### src/rtl/btn_pkg.sv
// Shared limits, edge encoding and the counter-width helper for the
// button synchroniser / debouncer.
package btn_pkg;

   localparam int WIDTH_MIN    = 1;
   localparam int WIDTH_MAX    = 32;
   localparam int STAGES_MIN   = 2;
   localparam int STAGES_MAX   = 4;
   localparam int DEBOUNCE_MIN = 1;
   localparam int DEBOUNCE_MAX = 65535;

   // Debounced edge decided on a given clock edge.
   typedef enum logic [1:0] {
      EDGE_NONE = 2'd0,
      EDGE_RISE = 2'd1,
      EDGE_FALL = 2'd2
   } edge_e;

   // Counter width able to hold 0..cycles.
   function automatic int cnt_width(input int cycles);
      return $clog2(cycles + 1);
   endfunction

endpackage

### src/rtl/debounce_chan.sv
// One independent channel: optional inversion, synchroniser chain,
// stability counter, debounced level flop and registered edge pulses.
module debounce_chan
   import btn_pkg::*;
#(
   parameter int   STAGES          = 2,
   parameter int   DEBOUNCE_CYCLES = 16,
   parameter logic INVERT          = 1'b0
) (
   input  logic clk,
   input  logic reset_n,
   input  logic asynch_in,
   output logic level_out,
   output logic rise_out,
   output logic fall_out
);

   localparam int            CW       = cnt_width(DEBOUNCE_CYCLES);
   localparam logic [CW-1:0] CNT_LAST = CW'(DEBOUNCE_CYCLES - 1);
   localparam logic [CW-1:0] CNT_ONE  = CW'(1);

   logic [STAGES-1:0] sync_reg;
   logic              sync_val;
   logic [CW-1:0]     count_reg;
   logic [CW-1:0]     count_next;
   logic              level_reg;
   logic              level_next;
   edge_e             edge_next;
   logic              rise_reg;
   logic              fall_reg;

   assign sync_val = sync_reg[STAGES-1];

   // Synchroniser chain: bit 0 samples the (optionally inverted) raw input.
   always_ff @(posedge clk or negedge reset_n) begin
      if (!reset_n) begin
         sync_reg <= '0;
      end else begin
         sync_reg <= {sync_reg[STAGES-2:0], asynch_in ^ INVERT};
      end
   end

   // Qualification: count consecutive disagreeing cycles, commit on the last one.
   always_comb begin
      count_next = count_reg;
      level_next = level_reg;
      edge_next  = EDGE_NONE;
      if (sync_val != level_reg) begin
         if (count_reg == CNT_LAST) begin
            level_next = sync_val;
            count_next = '0;
            edge_next  = sync_val ? EDGE_RISE : EDGE_FALL;
         end else begin
            count_next = count_reg + CNT_ONE;
         end
      end else begin
         // Any agreeing cycle restarts qualification from zero.
         count_next = '0;
      end
   end

   // Counter, level and pulse registers; pulses coincide with the level change.
   always_ff @(posedge clk or negedge reset_n) begin
      if (!reset_n) begin
         count_reg <= '0;
         level_reg <= 1'b0;
         rise_reg  <= 1'b0;
         fall_reg  <= 1'b0;
      end else begin
         count_reg <= count_next;
         level_reg <= level_next;
         rise_reg  <= (edge_next == EDGE_RISE);
         fall_reg  <= (edge_next == EDGE_FALL);
      end
   end

   assign level_out = level_reg;
   assign rise_out  = rise_reg;
   assign fall_out  = fall_reg;

endmodule

### src/rtl/button_sync_debounce.sv
// Multi-channel button synchroniser and debouncer: one debounce_chan per
// input bit plus a combined change flag.
module button_sync_debounce
   import btn_pkg::*;
#(
   parameter int               WIDTH           = 4,
   parameter int               STAGES          = 2,
   parameter int               DEBOUNCE_CYCLES = 16,
   parameter logic [WIDTH-1:0] INVERT          = '0
) (
   input  logic             clk,
   input  logic             reset_n,
   input  logic [WIDTH-1:0] asynch_in,
   output logic [WIDTH-1:0] level_out,
   output logic [WIDTH-1:0] rise_out,
   output logic [WIDTH-1:0] fall_out,
   output logic             any_change
);

   genvar gi;
   generate
      for (gi = 0; gi < WIDTH; gi++) begin : g_chan
         debounce_chan #(
            .STAGES          (STAGES),
            .DEBOUNCE_CYCLES (DEBOUNCE_CYCLES),
            .INVERT          (INVERT[gi])
         ) u_chan (
            .clk       (clk),
            .reset_n   (reset_n),
            .asynch_in (asynch_in[gi]),
            .level_out (level_out[gi]),
            .rise_out  (rise_out[gi]),
            .fall_out  (fall_out[gi])
         );
      end
   endgenerate

   // Pulses are already registered, so this adds no latency.
   assign any_change = |(rise_out | fall_out);

endmodule

### config.mk
export PLATFORM = asap7
export DESIGN_NAME = button_sync_debounce
export DESIGN_NICKNAME = d
export VERILOG_FILES = /design/src/rtl/btn_pkg.sv /design/src/rtl/debounce_chan.sv /design/src/rtl/button_sync_debounce.sv
export SDC_FILE = /design/constraint.sdc
export NUM_CORES = 1
export LEC_CHECK = 0
export BUFFER_PORTS_ARGS = -buffer_cell BUFx3_ASAP7_75t_R
export CORE_UTILIZATION = 40
export CORNER = TC
export DETAILED_ROUTE_END_ITERATION = 10
export GPL_ROUTABILITY_DRIVEN = 1
export PLACE_DENSITY_LB_ADDON = 0.2
export SLEW_MARGIN = 15
export SYNTH_ARGS = -nofsm -noshare
export SYNTH_HDL_FRONTEND = slang
export SYNTH_SLANG_ARGS = --single-unit
### constraint.sdc
# times in ps, capacitances in fF
create_clock -name clk -period 390 [get_ports clk]
set_input_delay 78 -clock clk [delete_from_list [all_inputs] [get_ports clk]]
set_output_delay 78 -clock clk [all_outputs]
set_load 3 [all_outputs]
Word-level counts from Yosys, hierarchy flattened. Index checks and enable logic that the tools add are counted.

Register bits after elaboration: 40. Bits in latches: 0. RAM bits: 0. ROM bits: 0. Bits of input ports: 6. Output and inout port bits: 13. Word-level logic and storage cells: 66. Memories: 0.

Add/subtract/negate cells: 4. $mul: 0. Div/mod/pow operators: 0. Order comparisons: 0. Equal/unequal tests: 16. Shift-type cells: 0. Multiplexer cells: 20. Bitwise logic cells: 1. Reduce and logical (&&, ||, !) cells: 5.

Operators with widths (number): $mux 5 (8); $mux 2 (12); $add 5x1->5 const B (4); $eq 5x4->1 const B (4); $eq 2x1->1 const B (4); $eq 2x2->1 const B (4); $reduce_and 2->1 (4); $ne 1x1->1 (4); $or 4x4->4 (1); $reduce_or 4->1 (1).

Longest topological paths before layout. Gate-level depths: netlist of run 1.

Word-level depth: 4. Depth in mapped cells: 3. Mapped depth without buffers: 3.

Cells and area by module. Synthesis of run 1 repeated with hierarchy kept, for this count alone.

Cells, all modules: 134. Area total of the unflattened synthesis: 23.138 sq um.

By module, submodules not included: debounce_chan (times used 4, cells each 33, area each 5.730 sq um, seq. area each 3.791 sq um); button_sync_debounce (times used 1, cells each 2, area each 0.219 sq um, seq. area each 0.000 sq um).

Least setup slack after synthesis of run 1. No wires, ideal clock.

Path type: register to output. Start: register g_chan[3].u_chan.rise_reg. End: output port any_change. Arrival time: 142.6 ps. Data required time: 312.0 ps. Path slack: 169.4 ps. Stages on the path, launching flop included: 4. Buffers on the path: 0. Cells stage by stage: DFFASRHQNx1 AND4x1 AND5x1 INVx1.

Cells in the longest elaborated chain, start to end: 2.

RTL lines: from (decl) (line debounce_chan.sv:29) `logic rise_reg;`; from (signal assigned) (line debounce_chan.sv:72) `rise_reg <= (edge_next == EDGE_RISE);`; $or 4x4->4 (line button_sync_debounce.sv:39) `assign any_change = |(rise_out | fall_out);`; $reduce_or 4->1 (line button_sync_debounce.sv:39); to (decl) (line button_sync_debounce.sv:17) `output logic any_change`.

No other way between the ends.

Final worst setup path of run 1. Ends and elaborated chain as after synthesis.

==> reports/qor.yml, run 1 <==
status: "finished, final reports clean"
yosysTopAreaCell: "DFFASRHQNx1"
cts_tree: "built"
die_x_um: 9.741
hp-class: "in2reg"
stdcell_count: 253
cp_max_fo: 2
die_h_um: 9.741
post-route-cell-area_um2: 28.96
async_flop_share_pct: 100.0
rows: 28
drt-initial-drc-count: 25
avgSynthCellArea_um2: 0.1665
use_m2_pct: 9.656
power_density_nw_per_um2: 6315
tns_ps: 0
nFillCells: 298
synth_top_area_share_pct: 63.26
crit_required_ps: 312
ys_ff_latch: 40
yosysSeqAreaShare_pct: 63.26
synthesis.area_um2: 23.97
p_total_uw: 182.8
grt_util_all_layers_pct: 4.459
hold_viol_final: 0
hold_buffers: 0
cts_root_buffer: "BUFx2"
yosys-top-cells-area: "DFFASRHQNx1, XOR2x2, INVx1, AND3x1, BUFx2"
slew_viol_final: 0
ir_drop_mv: 1.557
path_cells: "AND4x1 > AND5x1 > INVx1 > BUFx3"
rsz0062_at_grt: "false"
grt.m4_usage_pct: 1.898
clock_path_buffers: 2
synth_flop_cell: "DFFASRHQNx1"
syn_inst: 144
grt_pass1_vias: 1229
area_delta_synth_final_pct: 20.80
ant_nets: 0
clkSinkCount: 40
placed_area_um2: 28.01
yosysWarnings: 1
grt_overflow: 0
viasPerCell: 5.213
drv_cap: 0
cts_resized: 0
drt-total-wl_um: 327
critical_path_buf_inv_count: 2
finalCritPeriodShare_pct: 76.45
worstSkewPairLatency_ps: 53
cts_setup_buffers: 0
clock-skew-final_ps: 4.643
grt_max_degree: 41
antenna_cells: 0
io_pins: 19
drive_gt1_share_pct: 28.93
critPathCaptureType: "primary output"
finalNetCount: 202
start_util_pct: 41.35
synth_commonest_cells: "DFFASRHQNx1, INVx1, AND3x1, BUFx2"
crit_type: "reg2out"
tightest_slew_ps: 123.3
grt-busiest-layer: "M2"
dp_cells: 245
fp.dieArea_um2: 94.89
drc: 0
dr.pass1.iters: 3
relSlewSlack_pct: 61.47
routabilityCongestion: 0.5442
cts_made_buffers: 5
fp.coreArea_um2: 57.97
yosysUniqueCellTypes: 17
largest_reg_flops: 20
gr-usage-m3_pct: 8.641
timing.fmax_mhz: 3354
finalSetupViolCount: 0
p_leak_uw: 0.01887
vias: 1319
post-dp-hpwl_um: 243.9
cp_top_family: "simple AND/OR/NAND/NOR gates"
fin_crit_ps: 298.2
io_buffers: 18
crit_path_top_delay_cell: "DFFASRHQNx1"
clkTransAtPathRegs_ps: 38
drt-wirelength-per-cell_um: 1.292
h-tree-depth: 2
worstSetupStartpointType: "flop"
worst_path_largest_cell_delay_ps: 65
yosysMostFrequentCell: "DFFASRHQNx1"
grt_first_pass_wirelength_um: 550
critPathArrivalTime_ps: 220
[cell usage in the layout (no fill, tap or decap)]
cell          n
OR3x1         8
OR4x2         3
AND2x2        8
TIEHIx1      40
AND3x1       12
OA21x2        4
OR4x1         1
BUFx3        18
NAND2x1       4
BUFx2         5
BUFx10        2
XOR2x2        8
AND3x2        8
DFFASRHQNx1  40
AND5x1        1
INVx1        25
NOR2x1        4
AND4x1        1
BUFx8         1
OAI21x1       4
[report_power, final]
| group | total, uW | leakage (uW) | switching [uW] | internal (uW) |
|---|---|---|---|---|
| registers | 85.5 | 0.00613 | 4.88 | 80.6 |
| clock network | 81.3 | 0.00119 | 38.3 | 43.0 |
| logic | 16.1 | 0.0116 | 8.59 | 7.46 |
[area by class of cell]
class | count | area [um^2] | share of cell area (%)
Clock buffer | 8 | 0.9477 | 3.273
Tie cell | 40 | 1.750 | 6.042
Inverter | 25 | 1.094 | 3.776
Sequential cell | 40 | 15.16 | 52.37
Tap cell | 56 | 1.633 | 5.639
Multi-Input combinational cell | 66 | 6.794 | 23.46
Timing Repair Buffer | 18 | 1.575 | 5.438
[final timing paths]
check | from | end | slack [ps] | depth (start not counted)
worst max-delay path | g_chan[3].u_chan.rise_out | any_change | 92 | 4
worst min-delay path | asynch_in[2] | g_chan[2].u_chan.sync_reg[0] | 16 | 1
worst max register to register | g_chan[0].u_chan.count_reg[0] | g_chan[0].u_chan.rise_out | 184 | 3
worst min register to register | g_chan[0].u_chan.sync_reg[0] | g_chan[0].u_chan.sync_reg[1] | 41 | 1
max in group asynchronous | reset_n | g_chan[0].u_chan.level_out | 321 | 1
min in group asynchronous | reset_n | g_chan[3].u_chan.sync_reg[0] | 34 | 1
[cell families after synthesis]
group / share of synthesized area [%]
simple gates: 19.34
flops: 63.26
buf+inv: 8.212
compound gates: 3.650
xor+xnor: 5.353
other cells: 0.1825
[metrics by stage]
step / worst slack [ps] / util, % / hold slack, ps
finish: 91.84 / 49.95 / 15.74
global route: 81.73 / 49.95 / 11.13
CTS: 87.57 / 49.95 / 14.99
detailed placement: 153.2 / 48.31 / 46.92
global placement: 155.5 / 48.31 / 46.92
floorplan: 169.4 / - / 46.63
[metal layers]
layer  up-vias  wire length, um
M7           -                0
M6           0                0
M5           0                9
M4          13               21
M3          57              168
M2         743              128
M1         506                -
Note: power is estimated with default switching activity, not from simulation.
==> inputs of run 2 (changes only) <==
==> constraint.sdc (replaced) <==
# times in ps, capacitances in fF
create_clock -name clk -period 300 [get_ports clk]
set_input_delay 60 -clock clk [delete_from_list [all_inputs] [get_ports clk]]
set_output_delay 60 -clock clk [all_outputs]
set_load 3 [all_outputs]
==> run 2 against run 1 <==
Total power up 30%. Count of clock-buffer cells in the layout unchanged. Worst hold slack better by 1.7 ps. Clock power up 28%. Register-to-register slack worse by 93 ps. Clock skew down 0.36 ps. Worst setup slack worse by 71 ps. First-iteration DRC count down 8.0%. Sequential cell count unchanged. Global-route usage up 0.16 points. Critical path type unchanged. Largest power group unchanged. Highest routed layer unchanged.
==> reports/qor.yml, run 2 (same netlist as run 1, synthesis figures left out) <==
h-tree-depth: 2  # unchanged
p_seq_share_pct: 46.9  # was 46.8%
die_x_um: 9.741  # unchanged
tightest_slew_ps: 119.4  # was 123.3 ps
tns_ps: 0  # unchanged
clock_path_buffers: 2  # unchanged
post-dp-hpwl_um: 245.3  # was 243.9 um
slew_viol_final: 0  # unchanged
ir_drop_mv: 3.198  # was 1.557 mV
seqCellArea_um2: 15.16  # unchanged
grt_max_degree: 41  # unchanged
status: "finished, final reports clean"  # unchanged
ant_nets: 0  # unchanged
grt_util_all_layers_pct: 4.618  # was 4.459%
grt_pass1_vias: 1324  # was 1229
cts_root_buffer: "BUFx2"  # unchanged
rsz0062_at_grt: "false"  # unchanged
timing.fmax_mhz: 3588
fp.coreArea_um2: 57.97  # unchanged
worstSkewPairLatency_ps: 52  # was 53 ps
cts_made_buffers: 5  # unchanged
p_int_uw: 171.1  # was 131.1 uW
clock-skew-final_ps: 4.283  # was 4.643 ps
hold_viol_final: 0  # unchanged
gr-usage-m3_pct: 9.094  # was 8.641%
finalCritPeriodShare_pct: 92.89
critPathCaptureType: "primary output"  # unchanged
grt-busiest-layer: "M2"  # unchanged
crit_required_ps: 240  # was 312 ps
power_density_nw_per_um2: 8110  # was 6315 nW/um^2
cts_tree: "built"  # unchanged
relSlewSlack_pct: 62.69  # was 61.47%
swShare_pct: 27.86  # was 28.31%
clkTransAtPathRegs_ps: 35  # was 38 ps
fin_crit_ps: 278.7
largest_reg_flops: 20  # unchanged
grt_first_pass_wirelength_um: 571  # was 550 um
clkSinkCount: 40  # unchanged
clkPwrFrac_pct: 43.9  # was 44.5%
drv_cap: 0  # unchanged
fp.dieArea_um2: 94.89  # unchanged
dr.pass1.iters: 2  # was 3
area_delta_synth_final_pct: 22.02  # was 20.80%
layout.cells.most_common_list: "DFFASRHQNx1, TIEHIx1, INVx1"  # unchanged
cp_max_fo: 2  # unchanged
grt.m4_usage_pct: 2.024  # was 1.898%
grt_overflow: 0  # unchanged
antenna_cells: 0  # unchanged
routabilityCongestion: 0.5477  # was 0.5442
drt-total-wl_um: 331  # was 327 um
post-route-cell-area_um2: 29.25  # was 28.96 um^2
critPathArrivalTime_ps: 219  # was 220 ps
vias: 1360  # was 1319
hp-class: "in2reg"  # unchanged
io_buffers: 18  # unchanged
finalSetupViolCount: 0  # unchanged
drt-initial-drc-count: 23  # was 25
start_util_pct: 41.35  # unchanged
die_h_um: 9.741  # unchanged
drive_gt1_share_pct: 30.35  # was 28.93%
drc: 0  # unchanged
rows: 28  # unchanged
use_m2_pct: 9.686  # was 9.656%
p_leak_uw: 0.01915  # was 0.01887 uW
nFillCells: 318  # was 298
placed_area_um2: 28.01  # unchanged
power_switching_uw: 66.08  # was 51.76 uW
worstSetupStartpointType: "flop"  # unchanged
drt-wirelength-per-cell_um: 1.288  # was 1.292 um
multiInputGateArea_um2: 6.794  # unchanged
finalNetCount: 206  # was 202
viasPerCell: 5.292  # was 5.213
crit_type: "reg2out"  # unchanged
comb_power_share_pct: 9.2  # was 8.8%
io_pins: 19  # unchanged
==> run 2: cell count changes in the layout (fill, tap and decap cells not counted) <==
cell,previous run,this run
BUFx2,5,9
==> run 2: what timing repair did <==
item / CTS / global route
resized for setup: 0 / 0
endpoints found under the hold margin: 4 / 0
hold buffers: 4 / 0
setup buffers: 0 / 0
==> run 2: through the flow <==
stage / utilization, % / worst slack (ps) / hold WS (ps) / power (uW) / instances
floorplan: - / 97.36 / 38.84 / 129.3 / 183
global placement: 48.31 / 83.67 / 46.97 / 134.6 / 245
detailed placement: 48.31 / 81.78 / 47.25 / 135.5 / 245
CTS: 50.45 / 17.42 / 15.35 / 240.0 / 257
global route: 50.45 / 11.56 / 11.70 / 245.3 / 257
finish: 50.45 / 21.32 / 17.40 / 237.2 / 257
==> run 2: area by class of cell <==
| type | instances | area share, % |
|---|---|---|
| Sequential cell | 40 | 51.84 |
| Multi-Input combinational cell | 66 | 23.23 |
| Timing Repair Buffer | 22 | 6.381 |
| Tie cell | 40 | 5.982 |
| Tap cell | 56 | 5.583 |
| Inverter | 25 | 3.739 |
| Clock buffer | 8 | 3.240 |
==> run 2: critical path: stages (launching register included) <==
cell,delay [ps]
DFFASRHQNx1,64
AND4x1,32
AND5x1,41
INVx1,9
BUFx3,20
==> run 2: power by group through the flow <==
| stage | logic, uW | registers [uW] | clock network, uW |
|---|---|---|---|
| after floorplan | 15.4 | 114 | 0 |
| after global placement | 20.2 | 114 | 0 |
| after detailed placement | 20.8 | 115 | 0 |
| after CTS | 21.7 | 111 | 107 |
| after global routing | 23.1 | 111 | 111 |
| final | 21.8 | 111 | 104 |
==> run 2: path summary, 6_finish.rpt <==
check / cells after the start / end / startpoint / slack, ps
max in group asynchronous: 1 / g_chan[1].u_chan.count_reg[2] / reset_n / 251
min in group asynchronous: 1 / g_chan[3].u_chan.sync_reg[0] / reset_n / 19
worst max-delay path: 4 / any_change / g_chan[3].u_chan.fall_out / 21
worst min-delay path: 2 / g_chan[2].u_chan.sync_reg[0] / asynch_in[2] / 17
worst min register to register: 1 / g_chan[0].u_chan.sync_reg[1] / g_chan[0].u_chan.sync_reg[0] / 42
worst max register to register: 3 / g_chan[0].u_chan.fall_out / g_chan[0].u_chan.count_reg[0] / 91
==> run 2: metal layers <==
metal | wire length (um) | share of wire (%)
M6 | 0 | 0
M5 | 11 | 3.3
M4 | 22 | 6.6
M3 | 161 | 49
M2 | 136 | 41
M7 | 0 | 0
==> inputs of run 3 (changes only) <==
--- a/config.mk
+++ b/config.mk
@@ -11,6 +11,7 @@
 export DETAILED_ROUTE_END_ITERATION = 10
 export GPL_ROUTABILITY_DRIVEN = 1
 export PLACE_DENSITY_LB_ADDON = 0.2
+export REMOVE_ABC_BUFFERS = 1
 export SLEW_MARGIN = 15
 export SYNTH_ARGS = -nofsm -noshare
 export SYNTH_HDL_FRONTEND = slang
==> run 3 against run 2 <==
Critical path depth is the same. Maximum frequency decreased by 1.6%. Combinational power hardly changed. Critical path type unchanged. Worst setup slack got worse by 4.5 ps. Count of clock-buffer cells in the layout unchanged.
==> reports/qor.yml, run 3 (same netlist as run 1, synthesis figures left out) <==
status: "finished, final reports clean"  # unchanged
fp.dieArea_um2: 94.89  # unchanged
critPathCaptureType: "primary output"  # unchanged
finalSetupViolCount: 0  # unchanged
crit_type: "reg2out"  # unchanged
drive_gt1_share_pct: 30.35  # unchanged
wl_m2_um: 130  # was 136 um
cts_root_buffer: "BUFx2"  # unchanged
crit_required_ps: 240  # about the same
critical_path_buf_inv_count: 2  # unchanged
critPathArrivalTime_ps: 223  # was 219 ps
ir_drop_mv: 1.577  # was 3.198 mV
drt-initial-drc-count: 8  # was 23
drt-wirelength-per-cell_um: 1.339  # was 1.288 um
worstSetupStartpointType: "flop"  # unchanged
vias: 1323  # was 1360
slew_viol_final: 0  # unchanged
timing.fmax_mhz: 3531  # was 3588 MHz
cts_made_buffers: 5  # unchanged
tns_ps: 0  # unchanged
grt_overflow: 0  # unchanged
io_buffers: 18  # unchanged
start_util_pct: 41.35  # unchanged
dr.pass1.iters: 3  # was 2
whs_ps: 16.98  # was 17.40 ps
fin_crit_ps: 283.2  # was 278.7 ps
fp.coreArea_um2: 57.97  # unchanged
die_h_um: 9.741  # unchanged
drv_cap: 0  # unchanged
clkSinkCount: 40  # unchanged
h-tree-depth: 2  # unchanged
worstSkewPairLatency_ps: 53  # was 52 ps
clock_path_buffers: 2  # unchanged
tightest_slew_ps: 117.9  # was 119.4 ps
io_pins: 19  # unchanged
finalCritPeriodShare_pct: 94.40  # was 92.89%
cp_top_family: "simple AND/OR/NAND/NOR gates"  # unchanged
crit_path_top_delay_cell: "DFFASRHQNx1"  # unchanged
hp-class: "in2reg"  # unchanged
grt_pass1_vias: 1297  # was 1324
cp_max_fo: 2  # unchanged
grt_util_all_layers_pct: 4.805  # was 4.618%
clock-skew-final_ps: 4.626  # was 4.283 ps
viasPerCell: 5.148  # was 5.292
seqCellArea_um2: 15.16  # unchanged
drt-total-wl_um: 344  # was 331 um
drc: 0  # unchanged
antenna_cells: 0  # unchanged
grt_first_pass_wirelength_um: 591  # was 571 um
cts_setup_buffers: 0  # unchanged
largest_reg_flops: 20  # unchanged
hold_viol_final: 0  # unchanged
grt_max_degree: 41  # unchanged
ant_nets: 0  # unchanged
p_leak_uw: 0.01867  # was 0.01915 uW
dr_wl_m4_um: 18  # was 22 um
relSlewSlack_pct: 63.17  # was 62.69%
routabilityCongestion: 0.5248  # was 0.5477
multiInputGateArea_um2: 6.794  # unchanged
cts_tree: "built"  # unchanged
path_cells: "AND4x1 > AND5x1 > INVx1 > BUFx3"  # unchanged
cts_resized: 0  # unchanged
wl_m3_um: 182  # was 161 um
die_x_um: 9.741  # unchanged
layout.cells.most_common_list: "DFFASRHQNx1, TIEHIx1, INVx1"  # unchanged
power_density_nw_per_um2: 7432  # was 8110 nW/um^2
rows: 28  # unchanged
worst_path_largest_cell_delay_ps: 65  # was 64 ps
rsz0062_at_grt: "false"  # unchanged
area_delta_synth_final_pct: 20.92  # was 22.02%
clkTransAtPathRegs_ps: 35  # about the same
nFillCells: 293  # was 318
finalNetCount: 206  # unchanged
post-dp-hpwl_um: 258.3  # was 245.3 um
## run 3: cell count changes in the layout (fill, tap and decap cells not counted)
| cell | before | now |
|---|---|---|
| BUFx2 | 9 | 11 |
| BUFx10 | 2 | 0 |
## run 3: cell type report
type | count | area share (%)
well taps | 56 | 5.634
clock buffers | 8 | 2.364
multi-input cells | 66 | 23.44
inverters | 25 | 3.773
tie cells | 40 | 6.036
repair buffers | 22 | 6.439
flip-flops and latches | 40 | 52.31
## run 3: report_power, final
group	internal, uW	leakage (uW)	switching [uW]
Sequential	105	0.00613	6.31
Combinational	10.4	0.0118	11.5
Clock	34.6	0.000716	47.8
Total	150	0.0187	65.6
## run 3: final timing paths
kind | startpoint | to | slack [ps] | cells after the start
max in group asynchronous | reset_n | g_chan[1].u_chan.sync_reg[0] | 251 | 1
hold / removal | asynch_in[2] | g_chan[2].u_chan.sync_reg[0] | 17 | 2
setup reg to reg | g_chan[0].u_chan.count_reg[0] | g_chan[0].u_chan.rise_out | 95 | 3
setup / recovery | g_chan[3].u_chan.fall_out | any_change | 17 | 4
min in group asynchronous | reset_n | g_chan[2].u_chan.rise_out | 17 | 1
hold reg to reg | g_chan[0].u_chan.sync_reg[0] | g_chan[0].u_chan.sync_reg[1] | 43 | 1
## run 3: repair_timing
| action | 4_1_cts | 5_1_grt |
|---|---|---|
| hold buffers | 4 | 0 |
| hold endpoints to repair | 4 | 0 |
| endpoints found under the setup margin | 0 | 0 |
## run 3: worst reg2reg max path: stages, from the launching register on
cell	delay, ps
DFFASRHQNx1	82
OR4x2	57
NOR2x1	20
AND3x2	30
## run 3: per-layer routing
layer  share of wire, %  vias up  GRT usage [%]
M7                    0        -              0
M6                    0        0              0
M5                  3.5        0          1.979
M4                  5.2       14          2.278
M3                   53       37          9.871
M2                   38      758          9.365
M1                    -      514              -
## run 3: metrics by stage
stage	setup slack, ps	area, um^2	total power (uW)	utilization [%]	instances
after detailed placement	79.99	28.01	135.5	48.31	245
after CTS	14.90	28.99	217.3	50.00	257
after global placement	82.23	28.01	134.8	48.31	245
after global routing	6.670	28.99	223.1	50.00	257
final	16.80	28.99	215.4	50.00	257
after floorplan	97.36	24.80	129.3	-	171
